$ cat src/rtl/clk_ratio_monitor.sv
// -----------------------------------------------------------------------------
// clk_ratio_monitor
//
// Recovers the period and high time (in clk cycles) of a clock produced by an
// integer divider running from clk. Each completed period, measured between two
// consecutive rising edges, is presented on a valid/ready handshake together
// with a comparison against the expected ratio N: period == N and
// high == floor(N/2). If no rising edge shows up for 2^WIDTH-1 cycles the
// partial measurement is dropped and stall_out is raised.
//
// Optional feature macro: CLK_MON_SYNC_EN
//   defined   : div_clk_in passes through a 2-flop synchronizer before the
//               sampling register (safe for an asynchronous source; +2 cycles
//               of latency).
//   undefined : div_clk_in is registered once (same-clock source).
//   The captured values are identical either way.
//
// Ports
//   clk            in   source clock
//   reset_n        in   synchronous active-low reset
//   en_in          in   monitor enable, low clears all measurement state
//   div_clk_in     in   divided clock under observation
//   exp_ratio_in   in   expected division ratio N          [WIDTH]
//   ratio_out      out  captured period in clk cycles      [WIDTH]
//   high_out       out  captured high time in clk cycles   [WIDTH]
//   meas_valid_out out  measurement available
//   meas_ready_in  in   consumer accepts the measurement
//   match_out      out  captured values match exp_ratio_in
//   overrun_out    out  sticky: unconsumed measurement was overwritten
//   stall_out      out  no rising edge for 2^WIDTH-1 cycles
// -----------------------------------------------------------------------------
module clk_ratio_monitor #(
  parameter int WIDTH = 5
) (
  input  logic             clk,
  input  logic             reset_n,
  input  logic             en_in,
  input  logic             div_clk_in,
  input  logic [WIDTH-1:0] exp_ratio_in,
  output logic [WIDTH-1:0] ratio_out,
  output logic [WIDTH-1:0] high_out,
  output logic             meas_valid_out,
  input  logic             meas_ready_in,
  output logic             match_out,
  output logic             overrun_out,
  output logic             stall_out
);

  localparam logic [WIDTH-1:0] CNT_ZERO = '0;
  localparam logic [WIDTH-1:0] CNT_ONE  = {{(WIDTH-1){1'b0}}, 1'b1};
  localparam logic [WIDTH-1:0] CNT_MAX  = {WIDTH{1'b1}};

  typedef enum logic [1:0] {
    ST_IDLE,
    ST_ARM,
    ST_MEAS
  } state_t;

  state_t           state_reg, state_next;
  logic [WIDTH-1:0] period_reg, period_next;
  logic [WIDTH-1:0] high_cnt_reg, high_cnt_next;
  logic [WIDTH-1:0] ratio_reg, ratio_next;
  logic [WIDTH-1:0] high_reg, high_next;
  logic             valid_reg, valid_next;
  logic             match_reg, match_next;
  logic             overrun_reg, overrun_next;
  logic             stall_reg, stall_next;

  logic             s_cur_reg, s_prev_reg;
  logic             rise;
  logic             capture;
  logic             timeout;
  logic             cmp_match;

  // ---------------------------------------------------------------------------
  // Front end. These flops are deliberately left out of reset/enable: clearing
  // them would fabricate a rising edge when div_clk_in happens to be high as
  // the monitor comes out of reset, starting a measurement mid-period.
  // ---------------------------------------------------------------------------
`ifdef CLK_MON_SYNC_EN
  logic sync1_reg, sync2_reg;

  always_ff @(posedge clk) begin
    sync1_reg <= div_clk_in;
    sync2_reg <= sync1_reg;
    s_cur_reg <= sync2_reg;
  end
`else
  always_ff @(posedge clk) begin
    s_cur_reg <= div_clk_in;
  end
`endif

  always_ff @(posedge clk) begin
    s_prev_reg <= s_cur_reg;
  end

  assign rise = s_cur_reg & ~s_prev_reg;

  // Comparison is made against the counters as they stand at the capturing
  // edge, i.e. the values about to be loaded into ratio/high.
  assign cmp_match = (period_reg == exp_ratio_in) &&
                     (high_cnt_reg == (exp_ratio_in >> 1));

  // ---------------------------------------------------------------------------
  // State register
  // ---------------------------------------------------------------------------
  always_ff @(posedge clk) begin
    if (!reset_n) begin
      state_reg    <= ST_IDLE;
      period_reg   <= CNT_ZERO;
      high_cnt_reg <= CNT_ZERO;
      ratio_reg    <= CNT_ZERO;
      high_reg     <= CNT_ZERO;
      valid_reg    <= 1'b0;
      match_reg    <= 1'b0;
      overrun_reg  <= 1'b0;
      stall_reg    <= 1'b0;
    end else begin
      state_reg    <= state_next;
      period_reg   <= period_next;
      high_cnt_reg <= high_cnt_next;
      ratio_reg    <= ratio_next;
      high_reg     <= high_next;
      valid_reg    <= valid_next;
      match_reg    <= match_next;
      overrun_reg  <= overrun_next;
      stall_reg    <= stall_next;
    end
  end

  // ---------------------------------------------------------------------------
  // Next-state, counters and output registers
  // ---------------------------------------------------------------------------
  always_comb begin
    state_next    = state_reg;
    period_next   = period_reg;
    high_cnt_next = high_cnt_reg;
    ratio_next    = ratio_reg;
    high_next     = high_reg;
    valid_next    = valid_reg;
    match_next    = match_reg;
    overrun_next  = overrun_reg;
    stall_next    = stall_reg;
    capture       = 1'b0;
    timeout       = 1'b0;

    if (!en_in) begin
      // Disable wins over everything: drop any measurement and all status.
      state_next    = ST_IDLE;
      period_next   = CNT_ZERO;
      high_cnt_next = CNT_ZERO;
      ratio_next    = CNT_ZERO;
      high_next     = CNT_ZERO;
      valid_next    = 1'b0;
      match_next    = 1'b0;
      overrun_next  = 1'b0;
      stall_next    = 1'b0;
    end else begin
      case (state_reg)
        ST_IDLE: begin
          state_next = ST_ARM;
        end

        ST_ARM: begin
          // First rise only opens the measurement window.
          if (rise) begin
            state_next    = ST_MEAS;
            period_next   = CNT_ONE;
            high_cnt_next = CNT_ONE;
          end
        end

        ST_MEAS: begin
          if (rise) begin
            capture       = 1'b1;
            period_next   = CNT_ONE;
            high_cnt_next = CNT_ONE;
          end else if (period_reg == CNT_MAX) begin
            // Period counter cannot grow further: discard and re-arm.
            timeout       = 1'b1;
            state_next    = ST_ARM;
            period_next   = CNT_ZERO;
            high_cnt_next = CNT_ZERO;
          end else begin
            period_next = period_reg + 1'b1;
            if (s_cur_reg && (high_cnt_reg != CNT_MAX)) begin
              high_cnt_next = high_cnt_reg + 1'b1;
            end
          end
        end

        default: begin
          state_next = ST_IDLE;
        end
      endcase

      // Handshake. A capture always wins; it only counts as an overrun when
      // the previous result is still pending and not being taken this cycle.
      if (capture) begin
        if (valid_reg && !meas_ready_in) begin
          overrun_next = 1'b1;
        end
        valid_next = 1'b1;
        ratio_next = period_reg;
        high_next  = high_cnt_reg;
        match_next = cmp_match;
        stall_next = 1'b0;
      end else if (valid_reg && meas_ready_in) begin
        valid_next = 1'b0;
      end

      if (timeout) begin
        stall_next = 1'b1;
      end
    end
  end

  assign ratio_out      = ratio_reg;
  assign high_out       = high_reg;
  assign meas_valid_out = valid_reg;
  assign match_out      = match_reg;
  assign overrun_out    = overrun_reg;
  assign stall_out      = stall_reg;

endmodule

$ cat config.mk
export PLATFORM = ihp-sg13g2
export DESIGN_NAME = clk_ratio_monitor
export DESIGN_NICKNAME = d
export VERILOG_FILES = /design/src/rtl/clk_ratio_monitor.sv
export SDC_FILE = /design/constraint.sdc
export NUM_CORES = 1
export LEC_CHECK = 0
export ABC_AREA = 1
export BUFFER_PORTS_ARGS = -buffer_cell sg13g2_buf_1
export CAP_MARGIN = 20
export CORE_MARGIN = 24
export CORE_UTILIZATION = 50
export DETAILED_ROUTE_END_ITERATION = 8
export PLACE_DENSITY = 0.74
export SLEW_MARGIN = 10
export SYNTH_ARGS = -nofsm -noshare
export SYNTH_HDL_FRONTEND = slang
export SYNTH_SLANG_ARGS = --single-unit
$ cat constraint.sdc
create_clock -name clk -period 0.9 [get_ports clk]
set_input_delay 0.135 -clock clk [delete_from_list [all_inputs] [get_ports clk]]
set_output_delay 0.135 -clock clk [all_outputs]
set_load 0.1 [all_outputs]
# Yosys cells after proc, flatten, opt, wreduce, memory -nomap -nowiden
# Index checks and enable logic that the tools add are counted.
# word_totals
regBits	28
input_bits	10
output_inout_bits	14
word_cells	62
# classes
addsub	2
eq_ne	10
mux	23
bitwise	2
reduce_logical	14
# ops
cell	count
2-to-1 mux 5 bit	6
case mux 5 bit (2 select lines)	2
2-to-1 mux 1 bit	11
adder 5 x 1 -> 5 bit, second input constant	2
2-to-1 mux 2 bit	3
inequality test 2 bit, second input constant	3
case mux 2 bit (3 select lines)	1
AND reduction 2 bit	3
AND reduction 3 bit	2
nonzero test 2 bit	3
equality test 5 x 4 -> 1 bit	1
equality test 5 bit	1
equality test 5 bit, second input constant	1
inequality test 5 bit, second input constant	1
logical AND 1 bit	4
inequality test 4 bit, second input constant	1
equality test 2 x 1 -> 1 bit, second input constant	1
equality test 2 bit, second input constant	1
zero test 2 bit	1
AND 1 bit	1
zero test 1 bit	1
inverter 1 bit	1

# Longest topological paths before layout
# Gate-level depths: netlist of the first run.
# depth
ltp_word	7
mapped_depth	8
depth_no_buf	8

# Least setup slack after synthesis of the first run
# OpenSTA, ideal clock, no wires.
# synth_timing
path_kind	register -> register
from	reg s_cur_reg
to	reg high_cnt_reg[2]
setup_ps	123
arrival_ps	772
required_time_ps	777
path_slack_ps	6
path_stages_with_launch	9
n_path_buf	1
synth_period_minus_slack_ps	894
cell_sequence	dfrbpq_1 inv_1 nor2_2 nand2_2 nand2_2 buf_8 nand4_1 nand2_1 a21oi_1
# synth_via
elab_chain_cells	3
word_cells_on_any_way	7
cone_classes	2 x eq/ne; 2 x mux; 1 x bitwise; 2 x reduce/logical
# synth_lines
item	line_no	rtl
from (decl)	69	logic s_cur_reg, s_prev_reg;
from (signal assigned)	90	s_cur_reg <= div_clk_in;
AND 1 bit / logical AND 1 bit (equally long branches)	98, 187	
inequality test 4 bit (no source line), or another cell as far along	n/a	
AND reduction 3 bit (no source line) / case mux 5 bit (2 select lines) (equally long branches)	n/a	
to (signal assigned)	122	high_cnt_reg <= high_cnt_next;
to (decl)	61	logic [WIDTH-1:0] high_cnt_reg, high_cnt_next;
# Parallel ways exist; a longest one is shown, timed or not.
# A chain may end at the register's enable or synchronous reset.

# Final worst setup path of the first run
# layout_timing
from	reg s_cur_reg
to	reg high_reg[4], in the netlist high_out[4]
# layout_via
elab_chain_cells	4
# layout_lines
item	line_no	rtl
AND 1 bit	98	assign rise = s_cur_reg & ~s_prev_reg;
2-to-1 mux 1 bit	175	if (rise) begin
2-to-1 mux 1 bit	160	case (state_reg)
2-to-1 mux 1 bit	148	if (!en_in) begin
to (signal assigned)	124	high_reg <= high_next;
to (decl)	63	logic [WIDTH-1:0] high_reg, high_next;
# No other way between the ends. The select of a mux whose other input is x is not followed.

==> metrics, run 1 <==
status finished, violations left; violated checks setup timing; TritonCTS clock tree done; WL/cell 20.51 um; critical path's largest stage delay around 0.19 ns; wl on Metal2 2.869 mm; post-synthesis cell area 2576 um^2; dpl hpwl between 3 and 4 mm; grt Metal3 use 0.07371; xor-xnor portion of the synthesized cell area 0.005634; Final period util 1.043; routed wire length 5.065 mm; Clk pin slew, worst setup/hold paths 0.05 ns; post-synthesis register bit count 28; post-synthesis simple-gate area fraction 0.2134; CP delay by family, top buffers and inverters; area delta synth->final 30.28%; Crit Path Category reg2reg; leakage power 113.4 nW; RSZ-0062 raised after global routing yes; remaining antenna violation count 0; total congestion overflow 0; Crit-path slowest cell dfrbpq_1; max-fanout violation count 0; Least-Margin Pin Slew approximately 0.22 ns; total die area around 14000 um^2; wire length on Metal3 around 2.1 mm; Unique masters post-synth 25; WP buf/inv 4; Initial Util 0.5295; highest clock rate roughly 1100 MHz; PnR worst setup slack -0.03905 ns; slew margin rel. 0.9124; DP Area 3101 um^2; Final Wtd Congestion 0.5034; setup violators final 11; Worst Path Arrival 1.00 ns; TritonCTS Buffers 5; critical-path cell list inv_2 -> nor2_2 -> inv_2 -> nor2_2 -> buf_8 -> buf_8 -> o21ai_1 -> nor2b_1; clk sinks 28; initial antenna violation count 0; first-pass GRT wire length 8.078 mm; drt drc 0; Worst EP required 0.96 ns; CTS Buffer Depth 2; crit path time final 0.9390 ns; Metal4 routed wirelength 118 um; Compound-Gate Fraction of Synth Area 0.1662; Placed Cells incl. Taps approximately 230; Fin Clk Skew 0.002494 ns; All-Layer GR Usage 0.05121; number of vias per cell between 5 and 6; die width 119.8 um; share of cells above drive strength 1 0.2389; Initial DRC Count 122; vias in the first global route 1359; CP Max Fanout 8; Metal2 usage 0.1390; register area share after synthesis 0.5324; Post-Layout Cell Count 247; Max Cap Viol 0; root buffer cell buf_4; Via Count between 1k and 1.5k; most frequent cells in the layout buf_1 (36), tiehi (28), a21oi_1 (23), dfrbpq_1 (23), buf_2 (18); GRT Max-Usage Layer Metal2; Clock Latency Late Sink between 0.15 and 0.2 ns; commonest non-fill, non-tap cell in the layout buf_1; crit path capture type flop; Final nets 259; CTS H-Tree Depth 2; maximum VDD drop between 4000 and 5000 uV; HP Class in2reg; final instance area 3357 um^2; Final Hold Viols 0; Place WS -0.04083 ns; die extent in y about 120 um; Fill cells 238; Syn. warnings 1; I/O pin total 24; PortBufs 23; Cell Pwr Density approximately 670 nW/um^2; ant diodes 0; max-slew violation count 0; Core ar. 4866 um^2; Startpoint Class flop; Post-Synthesis Cells 159; largest net degree at the start of global routing 9; global routing usage on Metal4 0; largest family of logic cells by synthesized area simple AND/OR/NAND/NOR gates; fraction of synthesized area in multiplexers 0; mean post-synth cell area 16.20 um^2; DRT Pass-1 Iters 4; n_taps 0; # rows 18
cell usage after synthesis, drive strengths merged:
library cell | instances | area [um^2]
a21o | 1 | 12.70
a21oi | 24 | 223.2
a221oi | 1 | 14.52
a22oi | 3 | 32.55
and3 | 1 | 12.70
buf | 4 | 79.83
dfrbpq | 28 | 1372
inv | 22 | 125.2
nand2 | 20 | 181.4
nand2b | 2 | 18.14
nand3 | 13 | 117.9
nand4 | 4 | 43.55
nor2 | 9 | 79.83
nor2b | 4 | 43.55
nor3 | 5 | 52.62
o21ai | 16 | 145.2
tiehi | 1 | 7.258
xnor2 | 1 | 14.52
report_power, final:
part           switching, mW  total (mW)  internal [mW]
Combinational         0.0671       0.104         0.0369
Clock                  0.240       0.446          0.205
Sequential           0.00376        1.69           1.69
Total                  0.311        2.24           1.93
kinds of logic after synthesis:
family,count (synthesis)
DFF,28
and+or+nand+nor,58
xor gates and xnor gates,1
other,1
AOI/OAI and AO/OA,45
buffers and inverters,26
repair_timing:
action	in CTS	in global routing
hold endpoints to repair	0	1
gates cloned	0	0
hold buffers	0	1
setup buffers	9	2
resized for setup	14	10
pin swaps	8	11
setup endpoints to repair	13	25
path summary, 6_finish.rpt:
| kind | slack (ns) | depth (start not counted) | endpoint | start |
|---|---|---|---|---|
| setup reg to reg | -0.04 | 8 | high_out[4]$_SDFFE_PN0P_ | s_cur_reg$_DFF_P_ |
| hold reg to reg | 0.30 | 2 | overrun_out$_SDFFE_PN0P_ | overrun_out$_SDFFE_PN0P_ |
| setup / recovery | -0.04 | 8 | high_out[4]$_SDFFE_PN0P_ | s_cur_reg$_DFF_P_ |
| hold / removal | 0.15 | 3 | period_reg[2]$_SDFFE_PN0P_ | reset_n |
area by class of cell:
type                            count  area [um^2]  share of cell area
Clock buffer                        5        72.58             0.02162
Inverter                           22        143.3             0.04270
Multi-Input combinational cell    104         1007              0.3000
Sequential cell                    28         1381              0.4114
Tie cell                           28        203.2             0.06054
Timing Repair Buffer               60        549.8              0.1638
tightest hold or removal path, delay by kind of cell:
family | cells | cell delay, ns
and+or+nand+nor | 2 | 0.12
buffers and inverters | 1 | 0.06
per-stage QoR:
step | total power [mW] | hold WS [ns] | utilization | setup TNS (ns)
finish | 2.240 | 0.1505 | 0.6898 | -0.2053
global route | 2.312 | 0.1485 | 0.6898 | -1.278
global placement | 1.793 | 0.2203 | 0.6372 | -0.03891
detailed placement | 1.796 | 0.2216 | 0.6372 | -0.1017
floorplan | 1.770 | 0.1672 | - | 0
CTS | 2.253 | 0.006419 | 0.6827 | -0.1265
metal layers:
metal   vias to the layer above  share of wire
Metal5                        -              0
Metal4                        0          0.023
Metal3                       21           0.41
Metal2                      587           0.57
Metal1                      715              -
Note: power is estimated with default switching activity, not from simulation.
==> run 2, diff against run 1 <==
--- a/config.mk
+++ b/config.mk
@@ -9,9 +9,9 @@
 export BUFFER_PORTS_ARGS = -buffer_cell sg13g2_buf_1
 export CAP_MARGIN = 20
 export CORE_MARGIN = 24
-export CORE_UTILIZATION = 50
+export CORE_UTILIZATION = 56
 export DETAILED_ROUTE_END_ITERATION = 8
-export PLACE_DENSITY = 0.74
+export PLACE_DENSITY = 0.79
 export SLEW_MARGIN = 10
 export SYNTH_ARGS = -nofsm -noshare
 export SYNTH_HDL_FRONTEND = slang
==> constraint.sdc (replaced) <==
create_clock -name clk -period 1.05 [get_ports clk]
set_input_delay 0.1575 -clock clk [delete_from_list [all_inputs] [get_ports clk]]
set_output_delay 0.1575 -clock clk [all_outputs]
set_load 0.1 [all_outputs]
==> metrics, run 2 (synthesized netlist as in run 1, its figures left out) <==
CP Max Fanout 4; TritonCTS clock tree done; largest net degree at the start of global routing 9; Final Hold Viols 0; critical path's largest stage delay 0.22 ns; drt drc 0; Final nets 246; n_taps 0; multi-input combinational cell area approximately 1000 um^2; Clock Latency Late Sink 0.21 ns; Internal 1.556 mW; first-pass GRT wire length 7.502 mm; highest clock rate 986.6 MHz; area delta synth->final 23.17%; HP Class in2reg; number of vias per cell 5.423; Fin Clk Skew 0.01071 ns; routed wire length 4.727 mm; Seq pwr share 0.790; dpl hpwl 3.676 mm; Fill cells 205; Via Count 1269; combinational power share 0.044; initial antenna violation count 0; remaining antenna violation count 0; Final period util 0.9653; most frequent cells in the layout tiehi (28), buf_1 (28), dfrbpq_1 (24); leakage power around 90 nW; wire length on Metal3 1.851 mm; PortBufs 23; die extent in y approximately 120 um; Initial Util 0.5924; CTS H-Tree Depth 2; setup violators final 0; top layer in use Metal4; Core ar. 4349 um^2; Metal4 routed wirelength approximately 230 um; share of cells above drive strength 1 0.2137; ant diodes 0; switch share 0.1444; slew margin rel. 0.9133; critical-path cell list nand2_2 -> nor2b_2 -> nand3_1 -> buf_1 -> nand4_1 -> nand2_1 -> a21oi_1; All-Layer GR Usage 0.04883; TritonCTS Buffers 5; # rows 17; RSZ-0062 raised after global routing yes; final setup TNS 0 ns; Worst EP required approximately 1.1 ns; clk sinks 28; clock network fraction of total power 0.167; Psw 262.5 uW; DRT Pass-1 Iters 4; Startpoint Class flop; die width 115.8 um; total congestion overflow 0; WL/cell 20.20 um; max-fanout violation count 0; I/O pin total 24; root buffer cell buf_2; max-slew violation count 0; FF+latch area 1379 um^2; Final Wtd Congestion approximately 0.5; Clk pin slew, worst setup/hold paths 0.07 ns; final hold slack 0.1352 ns; Crit Path Category reg2reg; Cell Pwr Density 572.9 nW/um^2; Initial DRC Count 96; total die area 13420 um^2; crit path time final 1.014 ns; Crit-path slowest cell dfrbpq_2; Worst Path Arrival between 1 and 1.5 ns; status complete, no violations; FF-to-FF setup slack ~0.036 ns; Least-Margin Pin Slew 0.2173 ns; maximum VDD drop 5344 uV; CTS Buffer Depth 2; Max Cap Viol 0; crit path capture type flop; wl on Metal2 ~2.6 mm; vias in the first global route 1226
==> run 2: routing by layer <==
layer | vias up | global-route usage
Metal5 | - | 0
Metal4 | 0 | 0
Metal3 | 44 | 0.06969
Metal2 | 541 | 0.1333
Metal1 | 684 | -
==> run 2: area by class of cell <==
class                   instances  area share
inverters                      22     0.04002
flip-flops and latches         28      0.4345
repair buffers                 47      0.1332
multi-input cells             104      0.3139
tie cells                      28     0.06404
clock buffers                   5     0.01429
==> run 2: path summary, 6_finish.rpt <==
kind | startpoint | endpoint | cells after the start
worst max register to register | high_cnt_reg[1]$_SDFFE_PN0P_ | high_cnt_reg[2]$_SDFFE_PN0P_ | 7
worst max-delay path | high_cnt_reg[1]$_SDFFE_PN0P_ | high_cnt_reg[2]$_SDFFE_PN0P_ | 7
worst min-delay path | reset_n | period_reg[2]$_SDFFE_PN0P_ | 3
worst min register to register | ratio_out[3]$_SDFFE_PN0P_ | ratio_out[3]$_SDFFE_PN0P_ | 2
==> run 2: power groups by stage <==
stage	sequential [mW]	clock [mW]	combinational, mW
5_1_grt	1.43	0.350	0.0900
3_3_place_gp	1.47	0	0.0708
3_5_place_dp	1.47	0	0.0728
6_report	1.44	0.303	0.0796
4_1_cts	1.43	0.315	0.0731
2_1_floorplan	1.47	0	0.0475
==> run 2: worst max-delay path: cells and delay by family, from the launching register on <==
family / cells / cell delay [ns]
DFF: 1 / 0.22
AOI/OAI and AO/OA: 1 / 0.08
and+or+nand+nor: 5 / 0.49
buffers and inverters: 1 / 0.12
==> run 2: what timing repair did <==
| item | CTS | global route |
|---|---|---|
| resized for setup | 0 | 7 |
| hold buffers | 0 | 1 |
| setup endpoints to repair | 0 | 14 |
| setup buffers | 0 | 12 |
| endpoints found under the hold margin | 0 | 1 |
==> run 2: metrics by stage <==
step	power, mW	setup slack [ns]	cells	instance area [um^2]	utilization
final	1.818	0.03644	234	3173	0.7297
after global routing	1.870	-0.03949	234	3173	0.7297
after CTS	1.822	0.008615	221	3045	0.7000
after detailed placement	1.539	0.03631	216	2999	0.6896
after global placement	1.537	0.1013	216	2999	0.6896
after floorplan	1.517	0.1555	186	2772	-
==> run 3, diff against run 2 <==
==> constraint.sdc (replaced) <==
create_clock -name clk -period 1.05 [get_ports clk]
set_input_delay 0 -clock clk [delete_from_list [all_inputs] [get_ports clk]]
set_output_delay 0 -clock clk [all_outputs]
set_load 0.1 [all_outputs]
==> metrics, run 3 (synthesized netlist as in run 1, its figures left out) <==
status complete, no violations; Final Wtd Congestion 0.5019; combinational power share 0.047; area delta synth->final 22.32%; vias in the first global route around 1.2k; leakage power around 88 nW; TritonCTS Buffers 5; largest net degree at the start of global routing 9; crit path capture type flop; max-slew violation count 0; most frequent CP cell nand3_1; Clk pin slew, worst setup/hold paths 0.07 ns; commonest non-fill, non-tap cell in the layout buf_1; switch share 0.1424; All-Layer GR Usage 0.04764; Startpoint Class flop; Final Hold Viols 0; Psw 259.1 uW; I/O pin total 24; WL/cell 19.94 um; maximum VDD drop 4966 uV; Max Cap Viol 0; TritonCTS clock tree done; routed wire length about 4.7 mm; Final nets between 200 and 250; Least-Margin Pin Slew 0.4274 ns; FF-to-FF End state_reg[0]$_SDFFE_PN0P_; crit path time final 1.025 ns; Final period util 0.9759; CTS H-Tree Depth 2; PortBufs 23; min-delay src exp_ratio_in[3]; Initial Util 0.5924; FF-to-FF Start period_reg[2]$_SDFFE_PN0P_; clk sinks 28; Worst Path Arrival around 1.1 ns; Fill cells ~210; Crit-path slowest cell dfrbpq_1; DRT Pass-1 Iters 4; Fin Clk Skew about 0.0033 ns; top layer in use Metal4; Metal4 routed wirelength 299 um; Seq pwr share 0.789; FF-to-FF setup slack 0.03 ns; Worst EP required 1.13 ns; share of cells above drive strength 1 0.1368; CP Max Fanout 4; setup violators final 0; most frequent cells in the layout buf_1 (38), tiehi (28), dfrbpq_1 (27); Hold Path Depth 4; HP Class in2reg; RSZ-0062 raised after global routing yes; Layout Utilization 0.7247; Via Count about 1.3k; total congestion overflow 0; slew margin rel. 0.8295; # rows 17; final instance area around 3200 um^2; max-fanout violation count 0; root buffer cell buf_2; critical-path cell list nand3_1 -> buf_4 -> nor3_2 -> buf_1 -> nand3_1 -> a21oi_1; die extent in y 115.8 um; wire length on Metal3 1.812 mm; drt drc 0; critical path's largest stage delay 0.23 ns; ant diodes 0; Core ar. 4349 um^2; die width 115.8 um; Internal 1.560 mW; Cell Pwr Density roughly 580 nW/um^2; r2r worst-path depth 6; wl on Metal2 about 2.6 mm; clock network fraction of total power 0.164; CTS Buffer Depth 2; initial antenna violation count 0; highest clock rate 975.9 MHz; DP Area ~3000 um^2; Crit Path Category reg2reg; dpl hpwl 3.648 mm; n_taps 0; worst hold endpoint match_out$_SDFFE_PN0P_; remaining antenna violation count 0; Initial DRC Count 123; first-pass GRT wire length 7.257 mm; number of vias per cell around 5.4; Clock Latency Late Sink 0.20 ns; total die area 13420 um^2
[run 3: changes by cell type in the layout (fill, tap and decap cells not counted), moves of 3 or more]
cell	change
buf_1	+10
dfrbpq_2	-3
dlygate4sd3_1	+3
buf_2	-12
dfrbpq_1	+3
[run 3: how the worst max path moves through the flow]
| stage | from | cells after the start | slack, ns | to |
|---|---|---|---|---|
| 4_1_cts | period_reg[1]$_SDFFE_PN0P_ | 6 | 0.02 | high_cnt_reg[2]$_SDFFE_PN0P_ |
| 6_report | period_reg[2]$_SDFFE_PN0P_ | 6 | 0.03 | state_reg[0]$_SDFFE_PN0P_ |
| 3_5_place_dp | period_reg[1]$_SDFFE_PN0P_ | 6 | 0.04 | high_cnt_reg[2]$_SDFFE_PN0P_ |
| 5_1_grt | period_reg[2]$_SDFFE_PN0P_ | 6 | -0.05 | state_reg[0]$_SDFFE_PN0P_ |
| 3_3_place_gp | period_reg[1]$_SDFFE_PN0P_ | 6 | 0.10 | high_cnt_reg[0]$_SDFFE_PN0P_ |
| 2_1_floorplan | s_cur_reg$_DFF_P_ | 8 | 0.16 | high_cnt_reg[2]$_SDFFE_PN0P_ |
[run 3: metrics by stage]
| step | setup TNS, ns | cells | power (mW) | worst slack, ns | hold WS (ns) |
|---|---|---|---|---|---|
| after floorplan | 0 | 186 | 1.517 | 0.1555 | 0.03223 |
| after global placement | 0 | 215 | 1.534 | 0.1043 | 0.08423 |
| after detailed placement | 0 | 215 | 1.537 | 0.04220 | 0.08414 |
| after CTS | 0 | 224 | 1.822 | 0.01607 | 0.04097 |
| after global routing | -0.1849 | 234 | 1.864 | -0.05174 | 0.06147 |
| final | 0 | 234 | 1.819 | 0.02534 | 0.05293 |
[run 3: cell type report]
cell class              count  area (um^2)  share of cell area
clock buffers               5        45.36             0.01439
multi-input cells         104        992.5              0.3149
repair buffers             47        411.9              0.1307
tie cells                  28        203.2             0.06448
inverters                  22        125.2             0.03972
flip-flops and latches     28         1374              0.4358
[run 3: power by group through the flow]
stage / logic (mW) / clock network, mW / registers (mW)
2_1_floorplan: 0.0475 / 0 / 1.47
3_3_place_gp: 0.0682 / 0 / 1.47
3_5_place_dp: 0.0703 / 0 / 1.47
4_1_cts: 0.0795 / 0.309 / 1.43
5_1_grt: 0.0956 / 0.338 / 1.43
6_report: 0.0855 / 0.299 / 1.44
[run 3: critical path, delay by kind of cell (launching register included)]
family | cells | cell delay [ns]
flip-flops | 1 | 0.23
AO/OA/AOI/OAI | 1 | 0.08
buffers and inverters | 2 | 0.23
AND/OR/NAND/NOR | 3 | 0.36
[run 3: routing by layer]
layer	vias to the layer above	track usage
Metal1	683	-
Metal2	536	0.1282
Metal3	54	0.06578
Metal4	0	0.004786
Metal5	-	0
[run 3: timing repair]
item,CTS,global route
setup buffers,0,10
endpoints found under the setup margin,0,14
gates resized for setup,0,2
hold endpoints to repair,3,0
hold buffers,4,0
